**src/rtl/lc3_mem_ctrl.sv**
```systemverilog
// LC-3 memory controller: SRAM access sequencing with wait states plus the
// memory-mapped keyboard (KBSR/KBDR) and display (DSR/DDR) registers.
module lc3_mem_ctrl #(
  parameter int unsigned WAIT_CYCLES = 2
) (
  input  logic        clk,
  input  logic        rst,
  input  logic [15:0] MAR,
  input  logic        ldMAR,
  input  logic [15:0] MDR_in,
  input  logic        memWE,
  output logic [15:0] memOut,
  output logic        memRDY,
  output logic [15:0] sram_addr,
  output logic        sram_re,
  output logic        sram_we,
  output logic [15:0] sram_wdata,
  input  logic [15:0] sram_rdata,
  input  logic        kbd_valid,
  input  logic [7:0]  kbd_data,
  output logic        dsp_valid,
  output logic [7:0]  dsp_data,
  input  logic        dsp_ready,
  output logic        kbdINT
);

  typedef enum logic [1:0] {StIdle, StWait, StRead, StReady} state_e;

  localparam logic [15:0] DevBase  = 16'hFE00;
  localparam logic [15:0] AddrKbsr = 16'hFE00;
  localparam logic [15:0] AddrKbdr = 16'hFE02;
  localparam logic [15:0] AddrDsr  = 16'hFE04;
  localparam logic [15:0] AddrDdr  = 16'hFE06;
  // Guarded so WAIT_CYCLES=0 does not wrap when computing the preload.
  localparam logic [3:0]  WaitInit = (WAIT_CYCLES > 0) ? 4'(WAIT_CYCLES - 1) : 4'd0;

  state_e      state_q, state_d;
  logic [3:0]  cnt_q, cnt_d;
  logic [15:0] addr_q, addr_d;
  logic [15:0] memout_q, memout_d;
  logic        kbsr15_q, kbsr15_d;
  logic        kbsr14_q, kbsr14_d;
  logic [7:0]  kbdr_q, kbdr_d;
  logic        dsr15_q, dsr15_d;
  logic [7:0]  ddr_q, ddr_d;
  logic        dsp_valid_q, dsp_valid_d;

  logic [15:0] dev_rdata;
  logic        cur_dev, mar_dev, wr_fire, kbdr_read, kbd_take;

  assign cur_dev   = (addr_q >= DevBase);
  assign mar_dev   = (MAR >= DevBase);
  assign wr_fire   = (state_q == StReady) && memWE && !rst;
  assign kbdr_read = ldMAR && (MAR == AddrKbdr);
  // A KBDR read consumes the held character, so a same-cycle strobe may refill it.
  assign kbd_take  = kbd_valid && (!kbsr15_q || kbdr_read);

  assign memOut     = memout_q;
  assign memRDY     = (state_q == StReady);
  assign sram_addr  = addr_q;
  assign sram_re    = (state_q == StRead) && !rst;
  assign sram_we    = wr_fire && !cur_dev;
  assign sram_wdata = sram_we ? MDR_in : 16'h0000;
  assign dsp_valid  = dsp_valid_q;
  assign dsp_data   = ddr_q;
  assign kbdINT     = kbsr15_q & kbsr14_q;

  // Device register read mux, addressed by the incoming MAR value.
  always_comb begin
    dev_rdata = 16'h0000;
    case (MAR)
      AddrKbsr: dev_rdata = {kbsr15_q, kbsr14_q, 14'b0};
      AddrKbdr: dev_rdata = {8'h00, kbdr_q};
      AddrDsr:  dev_rdata = {dsr15_q, 15'b0};
      AddrDdr:  dev_rdata = {8'h00, ddr_q};
      default:  dev_rdata = 16'h0000;
    endcase
  end

  // Next-state: access FSM, device writes, keyboard and display handshakes.
  always_comb begin
    state_d     = state_q;
    cnt_d       = cnt_q;
    addr_d      = addr_q;
    memout_d    = memout_q;
    kbsr15_d    = kbsr15_q;
    kbsr14_d    = kbsr14_q;
    kbdr_d      = kbdr_q;
    dsr15_d     = dsr15_q;
    ddr_d       = ddr_q;
    dsp_valid_d = dsp_valid_q;

    if (dsp_valid_q && dsp_ready) begin
      dsp_valid_d = 1'b0;
      dsr15_d     = 1'b1;
    end

    if (kbd_take) begin
      kbdr_d   = kbd_data;
      kbsr15_d = 1'b1;
    end else if (kbdr_read) begin
      kbsr15_d = 1'b0;
    end

    // Writes commit against the current address before any new access starts.
    if (wr_fire) begin
      if (!cur_dev) begin
        memout_d = MDR_in;
      end else if (addr_q == AddrKbsr) begin
        kbsr14_d = MDR_in[14];
      end else if (addr_q == AddrDdr) begin
        ddr_d       = MDR_in[7:0];
        dsr15_d     = 1'b0;
        dsp_valid_d = 1'b1;
      end
    end

    if (ldMAR) begin
      addr_d = MAR;
      cnt_d  = 4'd0;
      if (mar_dev) begin
        state_d  = StReady;
        memout_d = dev_rdata;
      end else if (WAIT_CYCLES > 0) begin
        state_d = StWait;
        cnt_d   = WaitInit;
      end else begin
        state_d = StRead;
      end
    end else begin
      case (state_q)
        StWait: begin
          if (cnt_q == 4'd0) state_d = StRead;
          else cnt_d = cnt_q - 4'd1;
        end
        StRead: begin
          state_d  = StReady;
          memout_d = sram_rdata;
        end
        default: state_d = state_q;
      endcase
    end
  end

  // State registers with synchronous reset.
  always_ff @(posedge clk) begin
    if (rst) begin
      state_q     <= StIdle;
      cnt_q       <= 4'd0;
      addr_q      <= 16'h0000;
      memout_q    <= 16'h0000;
      kbsr15_q    <= 1'b0;
      kbsr14_q    <= 1'b0;
      kbdr_q      <= 8'h00;
      dsr15_q     <= 1'b1;
      ddr_q       <= 8'h00;
      dsp_valid_q <= 1'b0;
    end else begin
      state_q     <= state_d;
      cnt_q       <= cnt_d;
      addr_q      <= addr_d;
      memout_q    <= memout_d;
      kbsr15_q    <= kbsr15_d;
      kbsr14_q    <= kbsr14_d;
      kbdr_q      <= kbdr_d;
      dsr15_q     <= dsr15_d;
      ddr_q       <= ddr_d;
      dsp_valid_q <= dsp_valid_d;
    end
  end

endmodule
```
**config.mk**
```make
export PLATFORM = ihp-sg13g2
export DESIGN_NAME = lc3_mem_ctrl
export DESIGN_NICKNAME = d
export VERILOG_FILES = /design/src/rtl/lc3_mem_ctrl.sv
export SDC_FILE = /design/constraint.sdc
export NUM_CORES = 1
export LEC_CHECK = 0
export BUFFER_PORTS_ARGS = -buffer_cell sg13g2_buf_1
export CAP_MARGIN = 10
export CELL_PAD_IN_SITES_DETAIL_PLACEMENT = 0
export CELL_PAD_IN_SITES_GLOBAL_PLACEMENT = 1
export CORE_MARGIN = 35
export CORE_UTILIZATION = 39
export DETAILED_ROUTE_END_ITERATION = 6
export GPL_ROUTABILITY_DRIVEN = 0
export PLACE_DENSITY = 0.87
export RECOVER_POWER = 50
export SYNTH_ARGS = -nofsm -noshare
export SYNTH_HDL_FRONTEND = slang
export SYNTH_SLANG_ARGS = --single-unit
```
**constraint.sdc**
```tcl
create_clock -name clk -period 1.9 [get_ports clk]
set_clock_uncertainty 0.2 [all_clocks]
set_input_delay 0.38 -clock clk [delete_from_list [all_inputs] [get_ports clk]]
set_output_delay 0.38 -clock clk [all_outputs]
set_load 0.05 [all_outputs]
```
=== Yosys cells after proc, flatten, opt, wreduce, memory -nomap -nowiden ===
Cells that the tools add are included.

* Register bits after elaboration: 58
* Word-level logic and storage cells: 72
* Output and inout port bits: 61

* Muxes and demuxes: 27
* Magnitude comparators: 2
* Bitwise operators: 2
* Reductions and logical operators: 19
* Add/sub/neg operators: 1
* Equal/unequal tests: 11

{| class="wikitable"
|+ Operators by type and width
! kind !! number
|-
| $eq A16 B16 Y1 const B || 6
|-
| $mux W16 || 6
|-
| $pmux W16 S4 || 1
|-
| $ge A16 B16 Y1 const B || 2
|-
| $mux W1 || 13
|-
| $mux W4 || 3
|-
| $logic_and A1 B1 Y1 || 7
|-
| $mux W2 || 3
|-
| $eq A2 B2 Y1 const B || 2
|-
| $logic_not A4 Y1 || 1
|-
| $pmux W2 S2 || 1
|-
| $reduce_and A2 Y1 || 2
|-
| $reduce_and A4 Y1 || 1
|-
| $reduce_bool A2 Y1 || 2
|-
| $sub A4 B1 Y4 const B || 1
|-
| $logic_not A1 Y1 || 3
|-
| $ne A3 B3 Y1 const B || 1
|-
| $reduce_and A3 Y1 || 1
|-
| $reduce_bool A3 Y1 || 1
|-
| $eq A2 B1 Y1 const B || 1
|-
| $ne A2 B2 Y1 const B || 1
|-
| $and A1 B1 Y1 || 1
|-
| $logic_or A1 B1 Y1 || 1
|-
| $not A1 Y1 || 1
|}

=== Depth between registers and ports, before layout ===
Gate-level depths: netlist (run 1).

* Word-level depth: 6
* Depth in mapped cells: 7

=== Least setup slack after synthesis (run 1) ===
Ideal clock, no wire load.

* Path kind: register -> output
* From: register state_q[1]
* To: output port sram_wdata[7]
* Path slack: 0.139 ns
* Cell stages (with the launch flop): 6
* Arrival: 1.181 ns
* Path through: dfrbpq_1 > and2_1 > and3_1 > buf_1 > buf_1 > and3_1

* Longest elaborated chain between the ends: 5

{| class="wikitable"
|+ RTL lines
! item !! RTL line !! text
|-
| start, declared || 37 || <nowiki>state_e state_q, state_d;</nowiki>
|-
| start signal, assigned || 148 || <nowiki>state_q <= StIdle;</nowiki>
|-
| start signal, assigned || 159 || <nowiki>state_q <= state_d;</nowiki>
|-
| $eq A2 B2 Y1 || n/a ||
|-
| named net memRDY || 13 || <nowiki>output logic memRDY,</nowiki>
|-
| $logic_and A1 B1 Y1 (2 in a row) || 53 || <nowiki>assign wr_fire = (state_q == StReady) && memWE && !rst;</nowiki>
|-
| $logic_and A1 B1 Y1 || 62 || <nowiki>assign sram_we = wr_fire && !cur_dev;</nowiki>
|-
| $mux W16 || 63 || <nowiki>assign sram_wdata = sram_we ? MDR_in : 16'h0000;</nowiki>
|-
| end, declared || 17 || <nowiki>output logic [15:0] sram_wdata,</nowiki>
|}

The timed path passes the listed nets, and every way through them passes these cells.

=== Worst setup path in the final report (run 1) ===
* From: register addr_q[15], in the netlist sram_addr[15]
* To: output port sram_wdata[1]

* Longest elaborated chain between the ends: 4

{| class="wikitable"
|+ RTL lines
! item !! RTL line !! text
|-
| start, declared || 39 || <nowiki>logic [15:0] addr_q, addr_d;</nowiki>
|-
| start signal, assigned || 161 || <nowiki>addr_q <= addr_d;</nowiki>
|-
| $ge A16 B16 Y1 || 51 || <nowiki>assign cur_dev = (addr_q >= DevBase);</nowiki>
|-
| $logic_not A1 Y1 || n/a ||
|-
| $logic_and A1 B1 Y1 || 62 ||
|-
| $mux W16 || 63 ||
|}

Every way passes these cells.

==> results.tsv, run 1 <==
stage	metric	value	unit
clock_tree	CTS tree	built	
layout	Nets	625	
global_route	first-pass GRT wire length	23.2	mm
timing	RSZ-0062 raised after global routing	true	
place	hpwl dp	13.6	mm
worst_setup_path	crit path kind	reg2out	
synth	#FFs+latches synth	58	
outcome	status	finished, violations left	
clock_tree	clock root cell	buf_4	
place	input/output buffers	122	
timing	Final Slew Violations	0	
timing	final setup fails	0	
timing	setup_tns	0	ns
timing	worst slew pin tran	0.364	ns
route	post-route ant nets	0	
route	DR vias	3037	
layout	Synth-to-Final Area Change	39.8	%
clock_tree	Num CTS Buffers	17	
global_route	number of global-route vias before repair	3167	
clock_tree	Max clock buf depth	2	
power	Pwr Total	2.93	mW
route	drt drc	0	
die	IO Pins	123	
die	total die area	0.0360	sq mm
global_route	pin count of the biggest net entering global routing	17	
global_route	GR Overflow Total	0	
die	Core ar.	0.0136	sq mm
synth	cell count after synthesis	341	
layout	final cell count without fillers	567	
synth	commonest register cell after synthesis	dfrbpq_1	
worst_setup_path	Worst EP required	1.32	ns
clock_tree	Clock transition at path regs	0.03	ns
synth	Syn. warnings	1	
global_route	initial antenna violation count	0	
synth	most area-hungry cell type in the Yosys netlist	dfrbpq_1	
power	Static Leak	401	nW
power	PwrDens	375	mW/mm^2
synth	top post-synthesis cells by area	dfrbpq_1, a21oi_1, o21ai_1	
synth	sequential area share after synthesis	0.508	
timing	Slew HR	0.855	
run	max_cap viols	0	
worst_hold_path	Hold Path Class	in2reg	
timing	worst-case hold slack	0.0175	ns
die	Initial Util	0.412	
die	DIE WIDTH	190	um
route	final wirelength	16.1	mm
worst_setup_path	Arr. time, crit path	1.23	ns
layout	post-layout util	0.577	
timing	Final Hold Fails	0	
route	drt initial violations	124	
clock_tree	H-tree Lvls	4	
timing	Setup WS post-layout	0.0865	ns
worst_setup_path	CP max FO	8	
worst_setup_path	cells on worst reg2reg path	13	
place	placed cell count	530	
power	Peak supply drop	0.00699	V
timing	max-fanout violation count	1	
worst_setup_path	Worst Setup Start Kind	flop	
route	TritonRoute pass-1 iters	4	
synth	Synth top area share	0.508	
route	drt wl/cell	28.3	um
worst_setup_path	Worst setup EP type	output pin	
global_route	GRT Total Usage	0.0591	
timing	period utilization	0.954	
die	n_taps	0	
route	Via density	5.36	
synth	most common cell in the netlist	dfrbpq_1	
outcome	failing checks	fanout limit	
place	pre-CTS worst setup slack	0.0865	ns
place	placed cell area	0.00722	sq mm
die	Die Y	190	um
layout	share of cells above drive strength 1	0.123	
layout	ant diodes	0	
synth	cell area after synthesis	0.00559	sq mm
synth	Unique masters post-synth	29	
synth	most frequent cells after synthesis	dfrbpq_1, a21oi_1, o21ai_1	
timing	post-route minimum period	1.81	ns
timing	maximum clock frequency	551	MHz
worst_hold_path	Cells on Worst Hold Path	3	
clock_tree	Clock Latency Late Sink	0.33	ns
die	row count	30	
clock_tree	CTS Sinks	58	
synth	syn_area_per_cell	16.4	sq um
layout	Final Cell Area	0.00781	sq mm
## state kept, by name (all words and copies together) (netlist names)
| name | flops |
|---|---|
| state_q | 2 |
| dsr15_q | 1 |
| memOut | 16 |
| dsp_valid | 1 |
| kbsr15_q | 1 |
| dsp_data | 8 |
| kbdr_q | 8 |
| cnt_q | 4 |
| sram_addr | 16 |
| kbsr14_q | 1 |
## layout by cell type, fill, tap and decap left out, drive strengths merged, types with 5 or more instances in the layout
| cell | netlist | routed |
|---|---|---|
| mux2 | 9 | 9 |
| nor2 | 10 | 10 |
| o21ai | 29 | 29 |
| nor3 | 5 | 5 |
| buf | 20 | 180 |
| nand2 | 35 | 35 |
| nand2b | 27 | 27 |
| and3 | 18 | 18 |
| nor2b | 19 | 19 |
| inv | 15 | 21 |
| dfrbpq | 58 | 58 |
| and2 | 15 | 15 |
| nor4 | 6 | 6 |
| a21oi | 52 | 52 |
| a221oi | 8 | 8 |
| tiehi | 1 | 58 |
## power by group
part / internal, mW / switching (mW) / total (mW)
combinational: 0.0787 / 0.136 / 0.214
clock: 0.642 / 0.363 / 1.00
sequential: 1.70 / 0.0178 / 1.71
## repair_timing
item                                    4_1_cts  5_1_grt
endpoints found under the setup margin       15       17
setup buffers                                 2       10
pin swaps                                     2        6
resized for setup                             7       15
endpoints found under the hold margin         0        3
hold buffers                                  0        3
## critical path: stages (launching register included)
cell      delay, ns
dfrbpq_1       0.19
and4_1         0.17
nand4_1        0.10
buf_2          0.13
buf_4          0.10
and3_1         0.11
buf_8          0.10
## metal layers
metal | GRT usage | up-vias | wire, um
Metal1 | - | 1609 | -
Metal2 | 0.146 | 1392 | 8690
Metal3 | 0.0957 | 36 | 7140
Metal4 | 0 | 0 | 229
Metal5 | 0 | - | 0
## cell families after synthesis
family,after synthesis,share of synthesized area
AND/OR/NAND/NOR,148,0.253
AO/OA/AOI/OAI,90,0.163
flip-flops,58,0.508
buffers and inverters,35,0.0448
multiplexers,9,0.0292
other,1,0.00130
## cell type report
| cell class | count | area (sq um) |
|---|---|---|
| flip-flops and latches | 58 | 2850 |
| repair buffers | 166 | 1560 |
| clock buffers | 17 | 392 |
| multi-input cells | 247 | 2480 |
| tie cells | 58 | 421 |
| fillers | 769 | 5740 |
| inverters | 15 | 81.6 |
| clock inverters | 6 | 32.7 |
## final timing paths
check	start	slack [ns]	to
worst max-delay path	sram_addr[15]	0.09	sram_wdata[1]
worst min-delay path	sram_rdata[12]	0.02	memOut[12]
worst max register to register	state_q[1]	0.11	memOut[2]
worst min register to register	cnt_q[3]	0.09	cnt_q[3]
(Power assumes the default switching activity.)
==> inputs of run 2 (changes only) <==
CORE_UTILIZATION = 40   (was 39)
GPL_TIMING_DRIVEN = 0   (was default)
PLACE_DENSITY = 0.89   (was 0.87)
clock period = 2.28 ns   (was 1.9 ns; I/O delays follow)
==> run 2 against run 1 <==
Total power is 17% lower; the run still ends with fanout limit unresolved; clock power is 16% lower; clock-buffer cell count stayed put; largest cell class unchanged; sequential share of layout area is 1.3 points higher; critical endpoint is now sram_wdata[5].
==> results.tsv, run 2 (synthesis results as in run 1) <==
stage	metric	value	unit	change
die	Die Y	188	um	-0.79%
clock_tree	Num CTS Buffers	17		unchanged
die	Core ar.	0.0134	sq mm	-1.2%
power	Pwr Total	2.44	mW	-17%
global_route	initial antenna violation count	0		unchanged
power	Sw Ratio	0.176		+0.000198
route	final wirelength	16.7	mm	+3.8%
timing	maximum clock frequency	460	MHz	
place	placed cell area	0.00703	sq mm	-2.7%
timing	Final Hold Fails	0		unchanged
place	pre-CTS worst setup slack	-0.237	ns	-0.323 ns
timing	max-fanout violation count	1		unchanged
worst_setup_path	Worst setup EP type	output pin		
route	drt wl/cell	29.6	um	+4.5%
die	row count	30		unchanged
timing	RSZ-0062 raised after global routing	false		
power	PwrDens	324	mW/mm^2	-14%
outcome	status	finished, violations left		
timing	worst-case hold slack	0.0862	ns	+0.0687 ns
layout	Final Cell Area	0.00754	sq mm	-3.5%
worst_hold_path	Hold Path Class	in2reg		
power	internal power	2.01	mW	-17%
die	Initial Util	0.417		+0.00503
route	drt initial violations	150		+21%
power	Sequential Power Share	0.585		about the same
worst_setup_path	crit path kind	in2out		
layout	fillcell total	774		+0.65%
route	drt drc	0		unchanged
global_route	number of global-route vias before repair	3116		-1.6%
route	post-route ant nets	0		unchanged
layout	Synth-to-Final Area Change	34.9	%	
power	Net Sw Power	430	uW	-17%
global_route	GR Overflow Total	0		unchanged
run	max_cap viols	0		unchanged
layout	share of cells above drive strength 1	0.0959		-0.0275
worst_setup_path	CP max FO	8		unchanged
timing	period utilization	0.954		
clock_tree	CTS tree	built		
clock_tree	Clock Latency Late Sink	0.33	ns	about the same
timing	final setup fails	0		unchanged
route	DR vias	3062		+0.82%
global_route	first-pass GRT wire length	23.8	mm	+2.8%
layout	most common cell after layout, fill and taps aside	buf_1		
timing	Slew HR	0.850		-0.00519
outcome	failing checks	fanout limit		
clock_tree	CTS Hold Bufs	0		unchanged
die	DIE WIDTH	188	um	-0.79%
timing	Setup WS post-layout	0.105	ns	+0.0184 ns
layout	ant diodes	0		unchanged
global_route	GRT Total Usage	0.0622		+0.00313
route	TritonRoute pass-1 iters	4		unchanged
power	Peak supply drop	0.00437	V	-37%
place	hpwl dp	14.3	mm	+4.6%
worst_setup_path	Worst Setup Start Kind	input port		
clock_tree	CTS Sinks	58		unchanged
clock_tree	clock root cell	buf_4		
worst_setup_path	Worst EP required	1.62	ns	+0.30 ns
place	input/output buffers	122		unchanged
clock_tree	Max clock buf depth	2		unchanged
power	clock share of power	0.343		about the same
layout	most frequent cells in the layout	buf_1, dfrbpq_1, tiehi, a21oi_1, o21ai_1		
route	Via density	5.44		+1.5%
place	placed cell count	539		+1.7%
worst_setup_path	Arr. time, crit path	1.52	ns	+0.29 ns
clock_tree	Clock transition at path regs	0.03	ns	about the same
timing	Final Slew Violations	0		unchanged
power	power share of the combinational group	0.073		about the same
timing	post-route minimum period	2.18	ns	
layout	Nets	621		-0.64%
die	n_taps	0		unchanged
power	Static Leak	399	nW	-0.46%
clock_tree	H-tree Lvls	4		unchanged
layout	final cell count without fillers	563		-0.71%
timing	worst slew pin tran	0.377	ns	+0.0130 ns
global_route	pin count of the biggest net entering global routing	17		unchanged
die	IO Pins	123		unchanged
die	total die area	0.0354	sq mm	-1.6%
## run 2: cell count changes in the layout (fill, tap and decap cells not counted), sizes merged
cell | previous run | this run
dlygate4sd3 | 3 | 0
buf | 180 | 179
## run 2: area by class of cell
class | instances | area, sq um | share of cell area
flip-flops and latches | 58 | 2840 | 0.377
multi-input cells | 247 | 2480 | 0.329
repair buffers | 143 | 1130 | 0.150
tie cells | 58 | 421 | 0.0558
clock buffers | 17 | 392 | 0.0520
plain buffers | 19 | 161 | 0.0214
inverters | 15 | 81.6 | 0.0108
clock inverters | 6 | 32.7 | 0.00433
## run 2: power groups by stage
stage / Clock, mW / Sequential (mW) / Combinational (mW)
2_1_floorplan: 0 / 1.47 / 0.0780
3_3_place_gp: 0 / 1.44 / 0.168
3_5_place_dp: 0 / 1.44 / 0.176
4_1_cts: 0.853 / 1.43 / 0.177
5_1_grt: 0.895 / 1.43 / 0.195
6_report: 0.837 / 1.43 / 0.177
## run 2: metrics by stage
stage / util / TNS [ns]
2_1_floorplan: - / 0
3_3_place_gp: 0.514 / -0.0595
3_5_place_dp: 0.525 / -2.08
4_1_cts: 0.558 / 0
5_1_grt: 0.563 / 0
6_report: 0.563 / 0
## run 2: routing by layer
metal | track usage | wire length [um] | vias up
Metal3 | 0.0959 | 7170 | 66
Metal1 | - | - | 1603
Metal5 | 0 | 0 | -
Metal2 | 0.160 | 8920 | 1393
Metal4 | 0 | 571 | 0
## run 2: worst paths after layout
kind                        from  cells past startpoint  slack [ns]       endpoint
setup reg to reg   sram_addr[14]                     10        0.25    dsp_data[2]
hold / removal    sram_rdata[10]                      3        0.09     memOut[10]
setup / recovery             rst                      8        0.10  sram_wdata[5]
hold reg to reg         cnt_q[3]                      2        0.09       cnt_q[3]
## run 2: what timing repair did
item / CTS / global route
gates resized for setup: 15 / 14
pin swaps: 0 / 1
setup buffers: 0 / 2
endpoints found under the setup margin: 12 / 11
## run 2: critical path, cell delays in order
cell and delay (ns):
buf_1 0.08, inv_1 0.08, buf_4 0.14, and3_2 0.20, buf_1 0.13, buf_2 0.14
and3_1 0.16, buf_4 0.14
